This run uses the IHP SG13G2 PDK with a modified .lib file. The gates' delay, capacitance and power values were changed, so the results differ from those of the original IHP SG13G2. The other PDK files (.lef, .gds, wire RC) are unchanged.

File: src/rtl/out_port_uart_tx.sv
// 8N1 UART transmitter behind a small FIFO, fed by one CPU output port.
// Each strobe rising edge queues one byte; the FSM drains the FIFO LSB-first.
module out_port_uart_tx #(
    parameter int CLKS_PER_BIT = 16,
    parameter int FIFO_DEPTH   = 8
) (
    input  logic                          clk,
    input  logic                          rst,
    input  logic [7:0]                    data_in,
    input  logic                          strobe_in,
    output logic                          tx,
    output logic                          busy,
    output logic                          fifo_full,
    output logic [$clog2(FIFO_DEPTH):0]   fifo_count,
    output logic                          overflow
);

    localparam int PTR_W  = $clog2(FIFO_DEPTH);
    localparam int CNT_W  = PTR_W + 1;
    localparam int BAUD_W = $clog2(CLKS_PER_BIT);
    localparam logic [BAUD_W-1:0] BAUD_LAST = BAUD_W'(CLKS_PER_BIT - 1);
    localparam logic [CNT_W-1:0]  DEPTH_C   = CNT_W'(FIFO_DEPTH);

    typedef enum logic [1:0] {IDLE, START, DATA, STOP} state_t;

    state_t             state_q, state_d;
    logic [BAUD_W-1:0]  baud_q, baud_d;
    logic [2:0]         bit_cnt_q, bit_cnt_d;
    logic [7:0]         shift_q, shift_d;
    logic               tx_q, tx_d;
    logic               strobe_q, strobe_d;
    logic [PTR_W-1:0]   wr_ptr_q, wr_ptr_d;
    logic [PTR_W-1:0]   rd_ptr_q, rd_ptr_d;
    logic [CNT_W-1:0]   count_q, count_d;
    logic               overflow_q, overflow_d;

    // Small enough to live in distributed RAM; the head is read combinationally
    // so IDLE can pop straight into the shift register.
    logic [7:0]         mem [FIFO_DEPTH];

    logic strobe_edge, full, empty, pop, wr_en, bit_done;

    assign strobe_d    = strobe_in;
    assign strobe_edge = strobe_in & ~strobe_q;
    assign full        = (count_q == DEPTH_C);
    assign empty       = (count_q == '0);
    assign pop         = (state_q == IDLE) && !empty;
    assign wr_en       = strobe_edge && !full;
    assign bit_done    = (baud_q == BAUD_LAST);

    always_comb begin
        wr_ptr_d   = wr_ptr_q;
        rd_ptr_d   = rd_ptr_q;
        count_d    = count_q;
        overflow_d = overflow_q | (strobe_edge & full);
        if (wr_en) wr_ptr_d = wr_ptr_q + PTR_W'(1);
        if (pop)   rd_ptr_d = rd_ptr_q + PTR_W'(1);
        case ({wr_en, pop})
            2'b10:   count_d = count_q + CNT_W'(1);
            2'b01:   count_d = count_q - CNT_W'(1);
            default: count_d = count_q;
        endcase
    end

    always_comb begin
        state_d   = state_q;
        baud_d    = baud_q + BAUD_W'(1);
        bit_cnt_d = bit_cnt_q;
        shift_d   = shift_q;
        case (state_q)
            IDLE: begin
                baud_d = '0;
                if (pop) begin
                    shift_d   = mem[rd_ptr_q];
                    bit_cnt_d = '0;
                    state_d   = START;
                end
            end
            START: begin
                if (bit_done) begin
                    baud_d  = '0;
                    state_d = DATA;
                end
            end
            DATA: begin
                if (bit_done) begin
                    baud_d    = '0;
                    shift_d   = {1'b0, shift_q[7:1]};
                    bit_cnt_d = bit_cnt_q + 3'd1;
                    if (bit_cnt_q == 3'd7) state_d = STOP;
                end
            end
            STOP: begin
                if (bit_done) begin
                    baud_d  = '0;
                    state_d = IDLE;
                end
            end
            default: state_d = IDLE;
        endcase

        // Line level follows the next state so tx changes on the same edge as the FSM.
        case (state_d)
            START:   tx_d = 1'b0;
            DATA:    tx_d = shift_d[0];
            default: tx_d = 1'b1;
        endcase
    end

    always_ff @(posedge clk) begin
        if (rst) begin
            state_q    <= IDLE;
            baud_q     <= '0;
            bit_cnt_q  <= '0;
            shift_q    <= '0;
            tx_q       <= 1'b1;
            strobe_q   <= 1'b0;
            wr_ptr_q   <= '0;
            rd_ptr_q   <= '0;
            count_q    <= '0;
            overflow_q <= 1'b0;
        end else begin
            state_q    <= state_d;
            baud_q     <= baud_d;
            bit_cnt_q  <= bit_cnt_d;
            shift_q    <= shift_d;
            tx_q       <= tx_d;
            strobe_q   <= strobe_d;
            wr_ptr_q   <= wr_ptr_d;
            rd_ptr_q   <= rd_ptr_d;
            count_q    <= count_d;
            overflow_q <= overflow_d;
        end
    end

    always_ff @(posedge clk) begin
        if (wr_en) mem[wr_ptr_q] <= data_in;
    end

    assign tx         = tx_q;
    assign busy       = !empty || (state_q != IDLE);
    assign fifo_full  = full;
    assign fifo_count = count_q;
    assign overflow   = overflow_q;

endmodule

File: config.mk
export PLATFORM = ihp-sg13g2
export DESIGN_NAME = out_port_uart_tx
export DESIGN_NICKNAME = d
export VERILOG_FILES = /design/src/rtl/out_port_uart_tx.sv
export SDC_FILE = /design/constraint.sdc
export NUM_CORES = 1
export LEC_CHECK = 0
export ABC_AREA = 1
export BUFFER_PORTS_ARGS = -buffer_cell sg13g2_buf_2
export CORE_MARGIN = 17
export CORE_UTILIZATION = 50
export CTS_CLUSTER_DIAMETER = 120
export DETAILED_ROUTE_END_ITERATION = 10
export LIB_FILES = /design/modified/sg13g2_stdcell_typ_1p20V_25C.lib
export MAX_ROUTING_LAYER = Metal4
export PLACE_DENSITY = 0.69
export SLEW_MARGIN = 20
export SYNTH_ARGS = -nofsm -noshare
export SYNTH_HDL_FRONTEND = slang
export SYNTH_SLANG_ARGS = --single-unit
export TNS_END_PERCENT = 30
File: constraint.sdc
create_clock -name clk -period 1.97 [get_ports clk]
set_input_delay 0.197 -clock clk [delete_from_list [all_inputs] [get_ports clk]]
set_output_delay 0.197 -clock clk [all_outputs]
set_load 0.02 [all_outputs]
File: ihp-sg13g2_excerpts/config.mk
# Excerpt of ihp-sg13g2/config.mk
# A value set with ?= is a default, which the design's own settings replace.
export DONT_USE_CELLS += \
sg13g2_lgcp_1 \
sg13g2_sighold \
sg13g2_slgcp_1 \
sg13g2_dfrbp_2
export CORE_MARGIN ?= 17.5
export PLACE_DENSITY ?= 0.65
export MIN_ROUTING_LAYER    ?= Metal2
export MAX_ROUTING_LAYER    ?= Metal5
File: ihp-sg13g2_excerpts/tech.lef
# Excerpt of ihp-sg13g2/lef/sg13g2_tech.lef
LAYER Metal2
  TYPE ROUTING ;
  DIRECTION VERTICAL ;
  PITCH 0.48 ;
  WIDTH 0.20 ;
END Metal2
LAYER Metal3
  TYPE ROUTING ;
  DIRECTION HORIZONTAL ;
  PITCH 0.42 ;
  WIDTH 0.20 ;
END Metal3
LAYER Metal4
  TYPE ROUTING ;
  DIRECTION VERTICAL ;
  PITCH 0.48 ;
  WIDTH 0.20 ;
END Metal4
LAYER Metal5
  TYPE ROUTING ;
  DIRECTION HORIZONTAL ;
  PITCH 0.42 ;
  WIDTH 0.20 ;
END Metal5
# Excerpt of ihp-sg13g2/lef/sg13g2_stdcell.lef
SITE CoreSite
  CLASS CORE ;
  SIZE 0.48 BY 3.78 ;
END CoreSite
File: ihp-sg13g2_excerpts/setRC.tcl
# Excerpt of ihp-sg13g2/setRC.tcl
# kohm/um and pF/um, for estimates until the routed wires are extracted.
set_layer_rc -layer Metal2 -resistance 2.53519E-03 -capacitance 1.69121E-04
set_layer_rc -layer Metal3 -resistance 1.54329E-03 -capacitance 1.82832E-04
set_layer_rc -layer Metal4 -resistance 6.31424E-04 -capacitance 1.66454E-04
set_layer_rc -layer Metal5 -resistance 6.84051E-04 -capacitance 8.57431E-05
set_wire_rc -signal -resistance 2.07259E-03 -capacitance 1.73072E-04
set_wire_rc -clock -resistance 2.48603E-03 -capacitance 1.44812E-04
File: ihp-sg13g2_excerpts/modified/cells.lib
/* modified .lib: these are not the original PDK's values */
/* An excerpt, not the whole library; the values are the modified ones that the flow read. It holds,
   for a selection of cell families, the type with the most total area after synthesis. Some cells
   of the worst setup path after synthesis are included. Some of that path's arcs have their delay
   table, with only the index points near the path's slews and loads. Where several tables fit an
   arc's edges, the slowest sets its delay; tables that set no delay on this path are left out.
   Further tables are examples, with their first few index points only. Everything else is left out.
   */
/* /design/modified/sg13g2_stdcell_typ_1p20V_25C.lib (modified) */
library (sg13g2_stdcell_typ_1p20V_25C) {
  delay_model : table_lookup;
  capacitive_load_unit (1,pf);
  leakage_power_unit : "1pW";
  time_unit : "1ns";
  voltage_unit : "1V";
  nom_voltage : 1.2;
  power_lut_template (POWER_7x7ds1) {
    variable_1 : input_transition_time;
    variable_2 : total_output_net_capacitance;
  }
  lu_table_template (TIMING_DELAY_7x7ds1) {
    variable_1 : input_net_transition;
    variable_2 : total_output_net_capacitance;
  }
  power_lut_template (passive_POWER_7x1ds1) {
    variable_1 : input_transition_time;
  }
  cell (sg13g2_a21oi_1) {
    area : 9.072;
    cell_leakage_power : 176.295;
    pin (Y) {
      direction : "output";
      function : "!((A1*A2)+B1)";
      max_capacitance : 0.3;
      timing () {
        related_pin : "B1";
        timing_sense : negative_unate;
        timing_type : combinational;
        when : "(A1 * !A2)";
        cell_rise (TIMING_DELAY_7x7ds1) {
          index_1 ("0.0186, 0.0966");
          index_2 ("0.001, 0.0234");
          values ( \
            "0.0455794, 0.183218", \
            "0.0736184, 0.219513" \
          );
        }
      }
      internal_power () {
        related_pin : "B1";
        rise_power (POWER_7x7ds1) {
          index_1 ("0.0186, 0.0966");
          index_2 ("0.001, 0.0234");
          values ( \
            "0.00295441, 0.00354387", \
            "0.0028761, 0.00321601" \
          );
        }
      }
    }
    pin (A1) {
      direction : "input";
      capacitance : 0.00217002;
    }
    pin (A2) {
      direction : "input";
      capacitance : 0.00219563;
    }
    pin (B1) {
      direction : "input";
      capacitance : 0.00207237;
    }
  }
  cell (sg13g2_and3_1) {
    area : 12.7008;
    cell_leakage_power : 159.862;
    pin (X) {
      direction : "output";
      function : "(A*B*C)";
      max_capacitance : 0.3;
      timing () {
        related_pin : "A";
        timing_sense : positive_unate;
        timing_type : combinational;
        cell_rise (TIMING_DELAY_7x7ds1) {
          index_1 ("0.0186, 0.0966, 0.174");
          index_2 ("0.001, 0.0234");
          values ( \
            "0.158225, 0.291294", \
            "0.214192, 0.34816", \
            "0.254934, 0.391604" \
          );
        }
      }
    }
    pin (A) {
      direction : "input";
      capacitance : 0.00182572;
    }
    pin (B) {
      direction : "input";
      capacitance : 0.00181038;
    }
    pin (C) {
      direction : "input";
      capacitance : 0.00181619;
    }
  }
  cell (sg13g2_buf_8) {
    area : 23.5872;
    cell_leakage_power : 1066.74;
    pin (X) {
      direction : "output";
      function : "A";
      max_capacitance : 2.4;
      timing () {
        related_pin : "A";
        timing_sense : positive_unate;
        timing_type : combinational;
        cell_rise (TIMING_DELAY_7x7ds1) {
          index_1 ("0.0186, 0.0966, 0.174, 0.3294");
          index_2 ("0.001, 0.1872");
          values ( \
            "0.094421, 0.217522", \
            "0.158317, 0.283405", \
            "0.199886, 0.328293", \
            "0.259996, 0.395945" \
          );
        }
      }
    }
    pin (A) {
      direction : "input";
      capacitance : 0.00796618;
    }
  }
  cell (sg13g2_dfrbpq_1) {
    area : 48.9888;
    cell_leakage_power : 490.095;
    pin (Q) {
      direction : "output";
      function : "IQ";
      max_capacitance : 0.3;
      timing () {
        related_pin : "CLK";
        timing_sense : non_unate;
        timing_type : rising_edge;
        cell_rise (TIMING_DELAY_7x7ds1) {
          index_1 ("0.0186, 0.0966");
          index_2 ("0.001, 0.0234, 0.039");
          values ( \
            "0.312624, 0.443112, 0.529744", \
            "0.387766, 0.519404, 0.606268" \
          );
        }
      }
    }
    pin (CLK) {
      direction : "input";
      capacitance : 0.00196647;
      internal_power () {
        rise_power (passive_POWER_7x1ds1) {
          index_1 ("0.0186, 0.0966, 0.174");
          values ( \
            "0.0162388, 0.0156709, 0.0157097" \
          );
        }
      }
    }
    pin (D) {
      direction : "input";
      capacitance : 0.00100793;
    }
    pin (RESET_B) {
      direction : "input";
      capacitance : 0.00361153;
    }
    ff (IQ,IQN) {
      clear : "RESET_B'";
      clocked_on : "CLK";
      next_state : "D";
    }
  }
  cell (sg13g2_inv_1) {
    area : 5.4432;
    cell_leakage_power : 112.146;
    pin (Y) {
      direction : "output";
      function : "!(A)";
      max_capacitance : 0.3;
      timing () {
        related_pin : "A";
        timing_sense : negative_unate;
        timing_type : combinational;
        cell_rise (TIMING_DELAY_7x7ds1) {
          index_1 ("0.0186, 0.0966, 0.174");
          index_2 ("0.001, 0.0234, 0.039");
          values ( \
            "0.038456, 0.158757, 0.239616", \
            "0.0744885, 0.238199, 0.32228", \
            "0.0924889, 0.301126, 0.395013" \
          );
        }
      }
    }
    pin (A) {
      direction : "input";
      capacitance : 0.00278143;
    }
  }
  cell (sg13g2_mux2_1) {
    area : 18.144;
    cell_leakage_power : 246.339;
    pin (X) {
      direction : "output";
      function : "(!S*A0)+(S*A1)";
      max_capacitance : 0.3;
      timing () {
        related_pin : "A0";
        timing_sense : positive_unate;
        timing_type : combinational;
        cell_rise (TIMING_DELAY_7x7ds1) {
          index_1 ("0.0186, 0.0966, 0.174");
          index_2 ("0.001, 0.0234");
          values ( \
            "0.10809, 0.204709", \
            "0.156678, 0.253753", \
            "0.189742, 0.288039" \
          );
        }
      }
    }
    pin (A0) {
      direction : "input";
      capacitance : 0.0020298;
    }
    pin (A1) {
      direction : "input";
      capacitance : 0.00210577;
    }
    pin (S) {
      direction : "input";
      capacitance : 0.00368673;
    }
  }
  cell (sg13g2_nand2_1) {
    area : 7.2576;
    cell_leakage_power : 89.3702;
    pin (Y) {
      direction : "output";
      function : "!(A*B)";
      max_capacitance : 0.3;
    }
    pin (A) {
      direction : "input";
      capacitance : 0.00259734;
    }
    pin (B) {
      direction : "input";
      capacitance : 0.00268031;
    }
  }
  cell (sg13g2_nand2_2) {
    area : 10.8864;
    pin (Y) {
      direction : "output";
      function : "!(A*B)";
      max_capacitance : 0.6;
      timing () {
        related_pin : "A";
        timing_sense : negative_unate;
        timing_type : combinational;
        cell_fall (TIMING_DELAY_7x7ds1) {
          index_1 ("0.0966, 0.174");
          index_2 ("0.001, 0.0468, 0.078");
          values ( \
            "0.072023, 0.25143, 0.351043", \
            "0.0894799, 0.304648, 0.410371" \
          );
        }
      }
    }
    pin (A) {
      direction : "input";
      capacitance : 0.00503246;
    }
    pin (B) {
      direction : "input";
      capacitance : 0.00514182;
    }
  }
  cell (sg13g2_nor2_1) {
    area : 7.2576;
    cell_leakage_power : 121.068;
    pin (Y) {
      direction : "output";
      function : "!(A+B)";
      max_capacitance : 0.3;
      internal_power () {
        related_pin : "B";
        rise_power (POWER_7x7ds1) {
          index_1 ("0.0186, 0.0966, 0.174");
          index_2 ("0.001, 0.0234, 0.039");
          values ( \
            "0.00266232, 0.00316028, 0.00316326", \
            "0.00256289, 0.00285839, 0.00290072", \
            "0.00274655, 0.00283202, 0.00285472" \
          );
        }
      }
    }
    pin (A) {
      direction : "input";
      capacitance : 0.00212848;
    }
    pin (B) {
      direction : "input";
      capacitance : 0.00204334;
    }
  }
  cell (sg13g2_nor2_2) {
    area : 10.8864;
    pin (Y) {
      direction : "output";
      function : "!(A+B)";
      max_capacitance : 0.3;
      timing () {
        related_pin : "B";
        timing_sense : negative_unate;
        timing_type : combinational;
        cell_rise (TIMING_DELAY_7x7ds1) {
          index_1 ("0.0186, 0.0966");
          index_2 ("0.001, 0.0234, 0.039");
          values ( \
            "0.0441065, 0.14103, 0.205864", \
            "0.0732506, 0.189204, 0.255493" \
          );
        }
      }
    }
    pin (A) {
      direction : "input";
      capacitance : 0.00406232;
    }
    pin (B) {
      direction : "input";
      capacitance : 0.00392302;
    }
  }
  cell (sg13g2_o21ai_1) {
    area : 9.072;
    cell_leakage_power : 141.837;
    pin (Y) {
      direction : "output";
      function : "!((A1+A2)*B1)";
      max_capacitance : 0.3;
      timing () {
        related_pin : "A1";
        timing_sense : negative_unate;
        timing_type : combinational;
        cell_rise (TIMING_DELAY_7x7ds1) {
          index_1 ("0.0186, 0.0966");
          index_2 ("0.001, 0.0234");
          values ( \
            "0.0755309, 0.252699", \
            "0.107744, 0.289316" \
          );
        }
      }
    }
    pin (A1) {
      direction : "input";
      capacitance : 0.00289953;
    }
    pin (A2) {
      direction : "input";
      capacitance : 0.00287292;
    }
    pin (B1) {
      direction : "input";
      capacitance : 0.00276028;
    }
  }
  cell (sg13g2_tiehi) {
    area : 7.2576;
    cell_leakage_power : 90.5831;
    pin (L_HI) {
      direction : "output";
      function : "1";
    }
  }
  cell (sg13g2_xnor2_1) {
    area : 14.5152;
    cell_leakage_power : 317.47;
    pin (Y) {
      direction : "output";
      function : "!(A^B)";
      max_capacitance : 0.3;
      timing () {
        related_pin : "A";
        timing_sense : non_unate;
        timing_type : combinational;
        cell_rise (TIMING_DELAY_7x7ds1) {
          index_1 ("0.0186, 0.0966");
          index_2 ("0.001, 0.0234");
          values ( \
            "0.0848579, 0.290807", \
            "0.127823, 0.340989" \
          );
        }
      }
    }
    pin (A) {
      direction : "input";
      capacitance : 0.00416012;
    }
    pin (B) {
      direction : "input";
      capacitance : 0.00376535;
    }
  }
}
The following results are with the modified .lib, not the original.
; Use of the excerpt's cells after synthesis
[synth_cells_by_type]
columns = lib_cell, n, area_um2
row1 = dfrbpq_1, 97, 4751.9
row2 = a21oi_1, 107, 970.7
row3 = nor2_1, 88, 638.7
row4 = o21ai_1, 55, 499.0
row5 = inv_1, 46, 250.4
row6 = buf_8, 9, 212.3
row7 = nand2_1, 21, 152.4
row8 = mux2_1, 5, 90.7
row9 = nor2_2, 8, 87.1
row10 = nand2_2, 6, 65.3
row11 = xnor2_1, 1, 14.5
row12 = and3_1, 1, 12.7
row13 = tiehi, 1, 7.3
row14 = other types (15), 69, 701.8
row15 = total, 514, 8454.7

; Cell delays on the worst setup path before layout
; OpenSTA, ideal clock, no wires.
[synth_path_start]
path_type = flip-flop to flip-flop
launch_clock_arrival_ns = 0.0000
[synth_path_arcs]
columns = lib_cell, pins, edge_in_out, input_transition_ns, fanout, load_pF, cell_delay_ns, out_arrival_ns
row1 = dfrbpq_1, CLK->Q, rise->rise, 0.0000, 6, 0.0347, 0.4877, 0.4877
row2 = nor2_2, A->Y, rise->fall, 0.2968, 2, 0.0075, 0.1415, 0.6292
row3 = nand2_2, A->Y, fall->rise, 0.0984, 2, 0.0071, 0.0759, 0.7051
row4 = nor2b_2, A->Y, rise->fall, 0.0637, 4, 0.0287, 0.1059, 0.8111
row5 = nor2_2, B->Y, fall->rise, 0.0932, 3, 0.0103, 0.1196, 0.9306
row6 = nand2_2, A->Y, rise->fall, 0.1018, 3, 0.0059, 0.0928, 1.0234
row7 = nor3_1, C->Y, fall->rise, 0.0668, 1, 0.0081, 0.1916, 1.2150
row8 = buf_8, A->X, rise->rise, 0.2062, 7, 0.0207, 0.2261, 1.4411
row9 = buf_8, A->X, rise->rise, 0.0553, 10, 0.0220, 0.1385, 1.5796
row10 = nor2_1, B->Y, rise->fall, 0.0442, 1, 0.0020, 0.0450, 1.6246
row11 = a21oi_1, B1->Y, fall->rise, 0.0382, 1, 0.0010, 0.0526, 1.6772
[synth_capture]
t_arrival_ns = 1.6772
required_ns = 1.7254
path_slack_ns = 0.0482

The following results are with the modified .lib, not the original.
==> summary.txt <==
vias in the first global route: 3957
Seq pwr share: 0.605
Power Internal: 0.006813 W
Placed Cells: 648
fin area: 0.01030 mm2
list of most frequent post-synthesis cells: a21oi_1, dfrbpq_1, nor2_1, o21ai_1, inv_1
initial antenna violation count: 0
routed wire length: 14.69 mm
clock latency on the worst-skew pair: 610 ps
Root Buffer: buf_4
Ports: 19
sequential area share after synthesis: 0.5620
htree depth: 4
area delta synth->final: 21.87%
Crit. End Element: flop
Comb pwr share: 0.160
Final Cycle Share: 1.002
dpl hpwl: 11.23 mm
# nets final: 700
Peak VDD IR: 0.01285 V
Congestion Overflow GR: 0
Remaining DRCs: 0
Die H: 164.0 um
die width: 164.0 um
die area: 0.02691 mm2
Sw Ratio: 0.1496
clock buffer count from CTS: 17
initial core utilization: 0.5230
final hold vios: 0
largest net degree at the start of global routing: 17
placed instance area: 0.009357 mm2
TAP cells: 0
Post-DRT Antenna Nets: 0
CTS tree: done
vias post-DR: 3809
Hold WC Path Type: primary input to flop
Slew Limit Fails: 0
port bufs: 18
Final WS setup: -3.802 ps
Synth area leaders: dfrbpq_1, a21oi_1, nor2_1, o21ai_1, inv_1
Synth Warn #: 1
initial drt markers: 189
worst slew pin tran: 335.5 ps
Num Clock Sinks: 97
failing checks: fanout limit, setup timing
overall routing resource usage: 0.1072
Non-Filler Instances: 702
Yosys cell types: 28
clock group share of total power: 0.235
flops & latches, synth: 97
first-pass GRT wire length: 23.91 mm
Worst slew margin: 0.8662
syn avg cell area: 16.45 um2
RSZ-0062 raised after global routing: true
Hold Path Depth: 4
count leader, synth: a21oi_1
Synth Instances: 514
Leak Pwr: 628.7 nW
Final setup viols: 1
ANT cells: 0
# rows: 33
PD cells: 777.5 mW/mm2
fin crit period: 1974 ps
outcome: finished, violations left
Tot Pwr: 0.008012 W
Peak Freq: 0.5066 GHz
crit path launch type: flop
drt via density: 5.426
Avg WL per Cell: 20.92 um
Arr. time, crit path: 2340 ps
critical path class: flop to flop
gpl congestion: 0.5663
pins over their fanout limit: 1
max-capacitance violation count: 0
Reg2Reg Depth: 9
clk slew on worst S/H paths: 70 ps
Layout Skew: 10.00 ps
CP required: 2330 ps
share of cells above drive strength 1: 0.1610
maximum clock path buffer count: 2
mapped cell area: 0.008455 mm2
crit-path max FO: 6
top cell type's share of synthesized area: 0.5620
DRT Pass-1 Iters: 4
Primary FF master, synth: dfrbpq_1
NetSw: 0.001198 W
core footprint: 0.01617 mm2
Synth area leader: dfrbpq_1
==> routing by layer <==
metal | wire length (um) | GRT usage | vias to the layer above
Metal3 | 6358 | 0.1236 | 82
Metal2 | 7785 | 0.1876 | 1677
Metal1 | - | - | 2050
Metal5 | 0 | - | -
Metal4 | 544 | 0.005597 | 0
==> critical path, cell delays in order, from the launching register on <==
cell	delay, ps
dfrbpq_2	450
inv_2	100
nand2_2	80
nor2b_2	60
nor2_2	100
nand2_2	120
nor3_1	310
buf_2	360
nor2_1	80
a21oi_1	70
==> layout by cell type, fill, tap and decap left out, types with 2 or more instances in the layout <==
cell	netlist	routed
inv_2	5	6
a21o_1	4	4
mux2_1	5	5
nand2_2	6	9
inv_4	2	2
nand2_1	21	18
dfrbpq_2	0	5
dfrbpq_1	97	92
a21oi_2	1	2
nor2_1	88	77
tiehi	1	97
buf_1	10	52
o21ai_1	55	55
inv_1	46	45
nor2b_2	3	3
nor3_2	2	6
nor2b_1	3	3
buf_2	6	32
nor3_1	11	7
buf_8	9	24
buf_4	6	4
a21oi_1	107	106
nand3_1	3	3
dlygate4sd3_1	0	11
nor2_2	8	19
a22oi_1	10	10
==> through the flow <==
| stage | utilization | setup TNS (ps) | worst slack (ps) | hold WS, ps |
|---|---|---|---|---|
| global placement | 0.5788 | 0 | 43.49 | 484.3 |
| finish | 0.6374 | -3.802 | -3.802 | 516.5 |
| CTS | 0.6223 | -7.692 | -5.923 | 496.8 |
| global route | 0.6374 | -3403 | -138.0 | 498.4 |
| detailed placement | 0.5788 | -454.3 | -125.3 | 490.5 |
| floorplan | - | 0 | 48.24 | 335.0 |
==> cell type report <==
class | instances | area, um2
fillers | 832 | 5862
flip-flops and latches | 97 | 4761
multi-input cells | 332 | 3057
repair buffers | 91 | 970.7
tie cells | 97 | 704.0
clock buffers | 32 | 500.8
inverters | 53 | 310.3
==> repair_timing <==
item / 4_1_cts / 5_1_grt
pin swaps: 0 / 5
setup buffers: 1 / 11
resized for setup: 5 / 38
endpoints found under the setup margin: 26 / 75
hold endpoints to repair: 22 / 0
hold buffers: 11 / 0
==> path summary, 6_finish.rpt <==
kind	slack (ps)	end	from
hold / removal	520	mem[3][7]	data_in[7]
hold reg to reg	540	overflow	overflow
setup / recovery	-4	mem[0][1]	fifo_count[2]
setup reg to reg	-4	mem[0][1]	fifo_count[2]
==> power groups by stage <==
stage	Sequential, W	Combinational [W]	Clock [W]
final	0.00485	0.00129	0.00188
after global routing	0.00488	0.00145	0.00200
after CTS	0.00484	0.00125	0.00191
after detailed placement	0.00492	0.00123	0
after global placement	0.00491	0.00120	0
after floorplan	0.00489	0.000914	0
==> state kept, by name, indices dropped and copies added (netlist names), 2 cells and up, named ones only <==
register / count
mem: 64
state_q: 2
bit_cnt_q: 3
shift_q: 8
fifo_count: 4
rd_ptr_q: 3
wr_ptr_q: 3
baud_q: 4
==> cells by family after synthesis <==
| kind of cell | Yosys count | synth area share |
|---|---|---|
| AO/OA/AOI/OAI | 177 | 0.1944 |
| XOR/XNOR | 1 | 0.001717 |
| buffers and inverters | 84 | 0.08691 |
| flip-flops | 97 | 0.5620 |
| multiplexers | 5 | 0.01073 |
| other | 1 | 0.0008584 |
| AND/OR/NAND/NOR | 149 | 0.1434 |
(Power assumes the default switching activity.)
